$ cat src/rtl/fir_pkg.sv
// fir_pkg: constants and FSM encoding shared by the band FIR engines, sample queue and sequencer.
package fir_pkg;
  localparam int FIR_TAPS = 1021;
  localparam int FIR_ROM_LAT = 1;
  localparam int AUD_W = 16;
  localparam logic [1:0] IDLE = 2'd0;
  localparam logic [1:0] SWEEP = 2'd1;
  localparam logic [1:0] SETTLE = 2'd2;
  localparam logic [1:0] CAPT = 2'd3;
  typedef logic [AUD_W-1:0] aud_t;
endpackage

$ cat src/rtl/fir_band_sequencer_if.sv
// fir_band_sequencer_if: sample/queue inputs, band FIR results and sequencer outputs.
interface fir_band_sequencer_if;
  import fir_pkg::*;
  logic smpl_vld, queue_full, sequencing, aud_vld, busy, overrun;
  aud_t filtered_L, filtered_R, aud_L, aud_R;
  modport master (
    output smpl_vld, queue_full, filtered_L, filtered_R,
    input sequencing, aud_L, aud_R, aud_vld, busy, overrun
  );
  modport slave (
    input smpl_vld, queue_full, filtered_L, filtered_R,
    output sequencing, aud_L, aud_R, aud_vld, busy, overrun
  );
endinterface

$ cat src/rtl/fir_seq_cnt.sv
// fir_seq_cnt: clear/enable up-counter flagging its terminal value; clear wins over enable.
module fir_seq_cnt #(
  parameter int W = 4,
  parameter int LIMIT = 8
) (
  input  logic clk,
  input  logic rst_n,
  input  logic clr,
  input  logic en,
  output logic tc
);
  logic [W-1:0] cnt;
  always_ff @(posedge clk or negedge rst_n)
    if (!rst_n) cnt <= '0;
    else if (clr) cnt <= '0;
    else if (en) cnt <= cnt + 1'b1;
  assign tc = cnt == W'(LIMIT);
endmodule

$ cat src/rtl/fir_band_sequencer.sv
// fir_band_sequencer: per-sample tap-sweep controller and result capture for the band FIRs.
// Define FIR_SEQ_OVERRUN_EN to enable sticky overrun detection of samples arriving while busy.
module fir_band_sequencer
  import fir_pkg::*;
#(
  parameter int TAPS = FIR_TAPS,
  parameter int ROM_LAT = FIR_ROM_LAT,
  parameter int CAPT_DLY = 1
) (
  input logic clk,
  input logic rst_n,
  fir_band_sequencer_if.slave bus
);
  localparam int SWEEP_LEN = TAPS + ROM_LAT;
  localparam int CW = $clog2(SWEEP_LEN);
  localparam logic [1:0] AFTER_SWEEP = CAPT_DLY > 1 ? SETTLE : CAPT;
  localparam logic [1:0] SET_LAST = 2'(CAPT_DLY > 1 ? CAPT_DLY - 2 : 0);
  logic [1:0] state, nxt, scnt;
  logic tc, busy;
  aud_t aud_l, aud_r;
  logic aud_vld;
  fir_seq_cnt #(.W(CW), .LIMIT(SWEEP_LEN - 1)) u_cnt (
    .clk(clk),
    .rst_n(rst_n),
    .clr(state != SWEEP || tc),
    .en(state == SWEEP),
    .tc(tc)
  );
  assign busy = state != IDLE;
  always_comb
    nxt = state == IDLE   ? (bus.smpl_vld && bus.queue_full ? SWEEP : IDLE) :
          state == SWEEP  ? (tc ? AFTER_SWEEP : SWEEP) :
          state == SETTLE ? (scnt == SET_LAST ? CAPT : SETTLE) : IDLE;
  always_ff @(posedge clk or negedge rst_n)
    if (!rst_n) begin
      state <= IDLE;
      scnt <= '0;
    end else begin
      state <= nxt;
      scnt <= state == SETTLE ? scnt + 1'b1 : '0;
    end
  // filtered_* is only valid during CAPT, so it is held here until the next capture
  always_ff @(posedge clk or negedge rst_n)
    if (!rst_n) begin
      aud_l <= '0;
      aud_r <= '0;
      aud_vld <= 1'b0;
    end else begin
      aud_vld <= state == CAPT;
      if (state == CAPT) begin
        aud_l <= bus.filtered_L;
        aud_r <= bus.filtered_R;
      end
    end
`ifdef FIR_SEQ_OVERRUN_EN
  logic ovr;
  always_ff @(posedge clk or negedge rst_n)
    if (!rst_n) ovr <= 1'b0;
    else if (bus.smpl_vld && busy) ovr <= 1'b1;
  assign bus.overrun = ovr;
`else
  assign bus.overrun = 1'b0;
`endif
  assign bus.sequencing = state == SWEEP;
  assign bus.busy = busy;
  assign bus.aud_L = aud_l;
  assign bus.aud_R = aud_r;
  assign bus.aud_vld = aud_vld;
endmodule

$ cat src/flat_wrapper.sv
// flat-port wrapper written by rule: the top's interface ports become plain ports
module fir_band_sequencer_flat import fir_pkg::*;
#(
  parameter int TAPS = FIR_TAPS,
  parameter int ROM_LAT = FIR_ROM_LAT,
  parameter int CAPT_DLY = 1
)
  (clk, rst_n, bus_smpl_vld, bus_queue_full, bus_filtered_L, bus_filtered_R, bus_sequencing, bus_aud_L, bus_aud_R, bus_aud_vld, bus_busy, bus_overrun);
  fir_band_sequencer_if bus_i ();
  input logic clk;
  input logic rst_n;
  input wire logic [$bits(bus_i.smpl_vld)-1:0] bus_smpl_vld;
  input wire logic [$bits(bus_i.queue_full)-1:0] bus_queue_full;
  input wire logic [$bits(bus_i.filtered_L)-1:0] bus_filtered_L;
  input wire logic [$bits(bus_i.filtered_R)-1:0] bus_filtered_R;
  output wire logic [$bits(bus_i.sequencing)-1:0] bus_sequencing;
  output wire logic [$bits(bus_i.aud_L)-1:0] bus_aud_L;
  output wire logic [$bits(bus_i.aud_R)-1:0] bus_aud_R;
  output wire logic [$bits(bus_i.aud_vld)-1:0] bus_aud_vld;
  output wire logic [$bits(bus_i.busy)-1:0] bus_busy;
  output wire logic [$bits(bus_i.overrun)-1:0] bus_overrun;
  assign bus_i.smpl_vld = bus_smpl_vld;
  assign bus_i.queue_full = bus_queue_full;
  assign bus_i.filtered_L = bus_filtered_L;
  assign bus_i.filtered_R = bus_filtered_R;
  assign bus_sequencing = bus_i.sequencing;
  assign bus_aud_L = bus_i.aud_L;
  assign bus_aud_R = bus_i.aud_R;
  assign bus_aud_vld = bus_i.aud_vld;
  assign bus_busy = bus_i.busy;
  assign bus_overrun = bus_i.overrun;
  fir_band_sequencer #(.TAPS(TAPS), .ROM_LAT(ROM_LAT), .CAPT_DLY(CAPT_DLY)) u_core (.clk(clk), .rst_n(rst_n), .bus(bus_i));
endmodule
$ cat config.mk
export PLATFORM = asap7
export DESIGN_NAME = fir_band_sequencer_flat
export DESIGN_NICKNAME = d
export VERILOG_FILES = /design/src/rtl/fir_pkg.sv /design/src/rtl/fir_band_sequencer_if.sv /design/src/rtl/fir_seq_cnt.sv /design/src/rtl/fir_band_sequencer.sv /design/src/flat_wrapper.sv
export SDC_FILE = /design/constraint.sdc
export NUM_CORES = 1
export LEC_CHECK = 0
export ABC_CLOCK_PERIOD_IN_PS = 680
export BUFFER_PORTS_ARGS = -buffer_cell BUFx2_ASAP7_75t_R
export CORE_MARGIN = 3
export CORE_UTILIZATION = 30
export CORNER = TC
export CTS_BUF_LIST = BUFx4_ASAP7_75t_R
export DETAILED_ROUTE_END_ITERATION = 12
export GPL_ROUTABILITY_DRIVEN = 0
export PLACE_DENSITY = 0.59
export SKIP_CTS_REPAIR_TIMING = 1
export SYNTH_ARGS = -nofsm -noshare
export SYNTH_HDL_FRONTEND = slang
export SYNTH_HIERARCHICAL = 1
export SYNTH_MINIMUM_KEEP_SIZE = 0
export SYNTH_SLANG_ARGS = --single-unit
$ cat constraint.sdc
# times in ps, capacitances in fF
create_clock -name clk -period 680 [get_ports clk]
set_input_delay 0 -clock clk [delete_from_list [all_inputs] [get_ports clk]]
set_output_delay 0 -clock clk [all_outputs]
set_load 1 [all_outputs]
Word-level counts from Yosys, hierarchy flattened:

Index checks and enable logic that the tools add are counted.

* register bits: 47
* output and inout port bits: 36
* word-level logic and storage cells: 28

* $add $sub $neg: 2
* equal/unequal tests: 5
* mux-type cells: 9
* reduce and logical (&&, ||, !) cells: 6

Operators with widths (number)
* $mux 10: 2
* $add 10x1->10 const B: 1
* $eq 10x10->1 const B: 1
* $mux 2: 5
* $eq 2x2->1 const B: 2
* $logic_not 2->1: 2
* $reduce_bool 2->1: 2
* $add 2x1->2 const B: 1
* $eq 2x1->1 const B: 1
* $mux 1: 2
* $ne 2x1->1 const B: 1
* $logic_and 1x1->1: 1
* $logic_or 1x1->1: 1

Logic depth before layout (Yosys ltp):

Gate-level depths: netlist of run 1.

* depth after elaboration: 5
* mapped depth: 9
* depth with buffers taken out: 9

Cells and area by module:

The synthesis of run 1 kept the hierarchy.

Modules (own cells, without submodules)
* fir_band_sequencer: instances 1, cells an instance 159, area each 24.203 µm², seq. area each 14.026 µm²
* fir_seq_cnt: instances 1, cells an instance 49, area each 7.698 µm², seq. area each 3.791 µm²

Worst setup path after synthesis of run 1:

Ideal clock, no wire load.

* path type: register to register
* from: register u_core.u_cnt.cnt[2]
* to: register u_core.u_cnt.cnt[6]
* library setup time: 18.6 ps
* data arrival time: 296.3 ps
* slack: 365.0 ps
* cell stages (with the launch flop): 9
* path buffers: 0
* path through: DFFASRHQNx1 OR4x1 OR3x1 INVx1 OR3x1 NOR2x1 OR4x1 XOR2x2 AND2x4

* longest elaborated chain between the ends: 3
* elaborated cells between the ends (all ways): 6
* classes of those cells: add/sub (1); eq/ne (1); mux (2); reduce/logical (2)

Ends and longest elaborated chain
* start, declared: line fir_seq_cnt.sv:12 `logic [W-1:0] cnt;`
* start signal, assigned: line fir_seq_cnt.sv:16 `else if (en) cnt <= cnt + 1'b1;`
* $eq 10x10->1 (*): line fir_seq_cnt.sv:17 `assign tc = cnt == W'(LIMIT);`
* named net u_core.tc: line fir_band_sequencer.sv:19 `logic tc, busy;`
* $logic_or 1x1->1 (*): line fir_band_sequencer.sv:25 `.clr(state != SWEEP || tc),`
* $mux 10 / $reduce_bool 2->1 (equally long branches)

The timed path passes the listed nets; every way through them passes the cells marked *. The select of a mux whose other input is x is not followed.
A chain may end at the register's enable or synchronous reset.

Worst setup path in the final report of run 1:

Ends and elaborated chain as after synthesis.

==> flow_summary.yaml, run 1 <==
global_route:
  grt_max_degree: 48
  grt_pass1_wl_mm: 1.10
  grt_overflow: 0
  grt_util_all_layers: 0.0326
  grt_pass1_vias: 2026
finish:
  layout-drive-gt1-share: 0.575
  n_fill_cell: 533
  nets: 428
  synthToLayoutAreaGrowth_pct: 43.3
  final_cell_area_sq_um: 45.7
  ff_latch_area_sq_um: 17.8
  multi_input_area_sq_um: 10.9
  utilization: 0.446
  num_antenna_cells: 0
power:
  power_density_nw_per_um2: 3260
  ir_worst_vdd_mv: 1.56
  leakagePower_nw: 37.7
placement:
  portBuffers: 70
  place_ws_ps: 353
  dp_hpwl_um: 558
  dpl_cell_area_sq_um: 39.8
synthesis:
  synth_area_leader_cell: "DFFASRHQNx1"
  ys.flop_type: "DFFASRHQNx1"
  ys_ff_latch: 47
  postSynthCellCount: 208
  synthTopCellsByArea: "DFFASRHQNx1 56%, AND2x2 9.6%, AO21x2 8.0%"
  synth-warning-count: 34
  avgSynthCellArea_sq_um: 0.153
  ys_seq_area_frac: 0.559
  synth_top_area_share: 0.559
  ys_types: 25
  synth_top_cells_by_count: "47 x DFFASRHQNx1, 39 x INVx1, 35 x AND2x2, 25 x AO21x2, 12 x OR3x1"
  syn-cell-area_sq_um: 31.9
  post-synth-top-count-cell: "DFFASRHQNx1"
  postSynth.asyncResetShare: 1.00
timing:
  period_needed_ps: 330
  grt_setup_unrepaired: "no"
  setup_violations: 0
  setup_tns_ps: 0
  relSlewSlack: 0.411
  tightest_slew_ps: 189
  slew_violations: 0
  finalWorstSetupSlack_ps: 350
  period_share: 0.485
  finalHoldViolations: 2
  skew_ps: 4.05
  max_freq_ghz: 3.03
  hold-worst-slack_ps: -0.455
cts:
  cts.htree.levels: 2
  cts_tree: "built"
  clockBufferDepth: 2
  cts_root_buf: "BUFx4"
  clock_latency_ps: 58
  path_clk_slew_ps: 27
  cts_num_sinks: 47
  cts_buffers: 5
route:
  wl_per_cell_um: 1.63
  routed-wl-m4_um: 72
  routed_via_density: 5.04
  wl_m2_um: 288
  via_count: 2353
  ant_nets: 0
  wl_m3_um: 318
  wl_um: 763
  firstDrtPassIters: 2
  drc_errors: 0
  first_iter_violations: 40
critical_path:
  critPathArrivalTime_ps: 373
  cp_top_family: "simple AND/OR/NAND/NOR gates"
  start_kind: "flop"
  cp.buffers_inverters: 1
  cp_slowest_stage_delay_ps: 78
  path_max_fanout: 6
  critPathKind: "reg -> reg"
  slowest_stage: "DFFASRHQNx1"
  path_cells: "OR4x1, OR3x1, INVx1, OR3x1, NOR2x1, OR4x1, XOR2x2, AND2x4"
  required_ps: 723
  endpoint_kind: "flop"
flow_run:
  drv_cap: 0
floorplanning:
  dieArea_sq_um: 266
  chipWidth_um: 16.3
  core_area_sq_um: 102
  initial_core_util: 0.311
  ioPinCount: 72
  row_count: 37
  die_y_um: 16.3
min_path:
  hp-class: "in -> async"
status:
  status: "complete, but fails checks"
  violations: "negative hold slack"
==> report_power, final <==
group | switching, mW | leakage, nW | total, mW | internal (mW)
Clock | 0.0251 | 0.750 | 0.0396 | 0.0145
Sequential | 0.00838 | 6.93 | 0.0693 | 0.0609
Combinational | 0.0149 | 30.0 | 0.0401 | 0.0251
==> cell families (layout without fill, tap and decap cells) <==
kind of cell    after synthesis  in the layout  share of synthesized area
compound gates               40             40                      0.128
simple gates                 62             62                      0.177
buf+inv                      49            189                     0.0969
flops                        47             47                      0.559
other cells                   3             48                    0.00411
xor+xnor                      7              7                     0.0352
==> stage by stage <==
stage               power [mW]  instances
finish                   0.149        467
global route             0.156        467
CTS                      0.144        396
detailed placement       0.104        388
global placement         0.104        388
floorplan               0.0968        253
==> layout make-up <==
class                           instances  area share
Clock buffer                            5      0.0112
Inverter                               40      0.0396
Tap cell                               74      0.0472
Tie cell                               48      0.0459
Timing Repair Buffer                  141       0.225
Sequential cell                        47       0.390
Clock inverter                          3     0.00383
Multi-Input combinational cell        109       0.238
==> layer usage <==
metal	GRT usage	vias up	part of all wire
M7	0	-	0
M6	0	0	0
M5	0.0209	0	0.11
M4	0.0203	46	0.094
M3	0.0550	100	0.42
M2	0.0661	1246	0.38
M1	-	961	-
==> flip-flops by register name, summed over array words and instances (netlist names) <==
register            flops
u_core/bus.aud_R       16
u_core/state            2
u_core/bus.aud_L       16
u_core/bus.aud_vld      1
u_core/scnt             2
u_core/u_cnt/cnt       10
==> worst paths after layout <==
path,from,endpoint,slack (ps),cells after the start
setup / recovery,u_core/u_cnt/cnt[2],u_core/u_cnt/cnt[6],350,8
setup reg to reg,u_core/u_cnt/cnt[2],u_core/u_cnt/cnt[6],350,8
max in group asynchronous,rst_n,u_core/scnt[0],593,4
hold / removal,rst_n,u_core/bus.aud_R[15],-0.5,3
min in group clk,bus_filtered_R[9],u_core/bus.aud_R[9],10,5
hold reg to reg,u_core/bus.aud_R[12],u_core/bus.aud_R[12],69,2
==> worst reg2reg max path: cells and delay by family (launching register included) <==
family / cells / stage delay, ps
and+or+nand+nor: 6 / 191
DFF: 1 / 78
xor gates and xnor gates: 1 / 36
buffers and inverters: 1 / 12
==> cells in the final DEF (no fill, tap or decap), drive strengths merged, types with 2 or more instances in the layout <==
cell,count
AO21,30
TIEHI,47
OA211,2
XOR2,6
OR3,12
INV,43
OAI21,3
NAND2,2
AND3,4
BUF,146
OA21,4
OR4,5
DFFASRHQN,47
OR2,2
AND2,36
Power figures use the tool's default switching activity.
==> run 2, diff against run 1 <==
--- a/config.mk
+++ b/config.mk
@@ -5,7 +5,7 @@
 export SDC_FILE = /design/constraint.sdc
 export NUM_CORES = 1
 export LEC_CHECK = 0
-export ABC_CLOCK_PERIOD_IN_PS = 680
+export ABC_CLOCK_PERIOD_IN_PS = 330
 export BUFFER_PORTS_ARGS = -buffer_cell BUFx2_ASAP7_75t_R
 export CORE_MARGIN = 3
 export CORE_UTILIZATION = 30
==> constraint.sdc (replaced) <==
# times in ps, capacitances in fF
create_clock -name clk -period 330 [get_ports clk]
set_input_delay 0 -clock clk [delete_from_list [all_inputs] [get_ports clk]]
set_output_delay 0 -clock clk [all_outputs]
set_load 1 [all_outputs]
==> run 2 against run 1 <==
The flow now finishes without violations. Utilization increased by 0.81 points. Hold slack better by 8.2 ps. Global-route usage barely moved. Clock power grew 120%. Highest routed layer unchanged. Sequential share of layout area shrank 0.70 points. Largest cell class unchanged. Non-clock buffer count up 8. Sequential power up 95%.
==> flow_summary.yaml, run 2 (synthesis results as in run 1) <==
floorplanning:
  initial_core_util: 0.311
  chipWidth_um: 16.3
  ioPinCount: 72
  row_count: 37
  die_y_um: 16.3
  core_area_sq_um: 102
  dieArea_sq_um: 266
critical_path:
  path_max_fanout: 6
  critPathKind: "reg -> reg"
  start_kind: "flop"
  path_cells: "OR4x1, OR3x1, INVx1, OR3x1, NOR2x2, OR4x1, XOR2x2, AND2x4"
  cp.buffers_inverters: 1
  slowest_stage: "DFFASRHQNx1"
  cp_slowest_stage_delay_ps: 70
  required_ps: 371
  critPathArrivalTime_ps: 358
  cp_top_family: "simple AND/OR/NAND/NOR gates"
  endpoint_kind: "flop"
timing:
  finalHoldViolations: 0
  finalWorstSetupSlack_ps: 13.6
  setup_violations: 0
  grt_setup_unrepaired: "no"
  tightest_slew_ps: 205
  slew_violations: 0
  max_freq_ghz: 3.16
  setup_tns_ps: 0
  relSlewSlack: 0.360
  hold-worst-slack_ps: 7.75
  period_share: 0.959
  period_needed_ps: 316
  skew_ps: 4.44
flow_run:
  drv_cap: 0
global_route:
  grt_pass1_vias: 2015
  grt_overflow: 0
  grt_max_degree: 48
  grt_pass1_wl_mm: 1.11
  grt_util_all_layers: 0.0328
finish:
  final_cells: 475
  synthToLayoutAreaGrowth_pct: 45.9
  layout-drive-gt1-share: 0.586
  final_cell_area_sq_um: 46.5
  final_cell_mix: "141 x BUFx2, 47 x DFFASRHQNx1, 47 x TIEHIx1, 39 x INVx1, 35 x AND2x2"
  utilization: 0.454
  nets: 436
  final_common_cell: "BUFx2"
  n_fill_cell: 528
  num_antenna_cells: 0
route:
  wl_um: 771
  drc_errors: 0
  routed_via_density: 5.01
  wl_per_cell_um: 1.62
  firstDrtPassIters: 2
  ant_nets: 0
  first_iter_violations: 21
  via_count: 2381
status:
  status: "finished, final reports clean"
min_path:
  hp-class: "in -> async"
placement:
  dp_hpwl_um: 566
  place_inst: 395
  place_ws_ps: 14.0
  dpl_cell_area_sq_um: 40.5
  portBuffers: 70
power:
  ir_worst_vdd_mv: 2.39
  power_mw: 0.329
  leakagePower_nw: 39.0
  power_density_nw_per_um2: 7070
cts:
  cts.htree.levels: 2
  path_clk_slew_ps: 27
  cts_buffers: 5
  cts_root_buf: "BUFx4"
  cts_tree: "built"
  clockBufferDepth: 2
  clock_latency_ps: 58
  cts_num_sinks: 47
-- run 2: where the power goes --
| group | total (mW) | leakage, nW | internal [mW] | switching [mW] |
|---|---|---|---|---|
| Combinational | 0.106 | 31.2 | 0.0641 | 0.0421 |
| Sequential | 0.135 | 6.93 | 0.125 | 0.00922 |
| Clock | 0.0883 | 0.870 | 0.0354 | 0.0529 |
-- run 2: path summary, 6_finish.rpt --
| check | start | end | slack [ps] | depth (start not counted) |
|---|---|---|---|---|
| max in group asynchronous | rst_n | u_core/bus.aud_R[13] | 239 | 4 |
| min in group clk | bus_filtered_R[14] | u_core/bus.aud_R[14] | 10 | 5 |
| setup / recovery | u_core/u_cnt/cnt[7] | u_core/u_cnt/cnt[6] | 14 | 8 |
| hold reg to reg | u_core/bus.aud_R[12] | u_core/bus.aud_R[12] | 69 | 2 |
| hold / removal | rst_n | u_core/scnt[0] | 8 | 3 |
| setup reg to reg | u_core/u_cnt/cnt[7] | u_core/u_cnt/cnt[6] | 14 | 8 |
-- run 2: routing by layer --
metal | wire (um) | global-route usage
M3 | 315 | 0.0536
M4 | 69 | 0.0209
M7 | 0 | 0
M5 | 84 | 0.0221
M6 | 0 | 0
M2 | 302 | 0.0672
-- run 2: cell type report --
type	count	area [sq um]	area share
clock buffers	6	0.612	0.0132
clock inverters	2	0.146	0.00313
inverters	40	1.81	0.0388
multi-input cells	109	10.9	0.235
flip-flops and latches	47	17.8	0.383
well taps	74	2.16	0.0464
tie cells	48	2.10	0.0451
repair buffers	149	11.0	0.236
-- run 2: tightest hold or removal path, stage by stage --
cell and delay, ps:
BUFx2 13, BUFx2 15, BUFx2 81
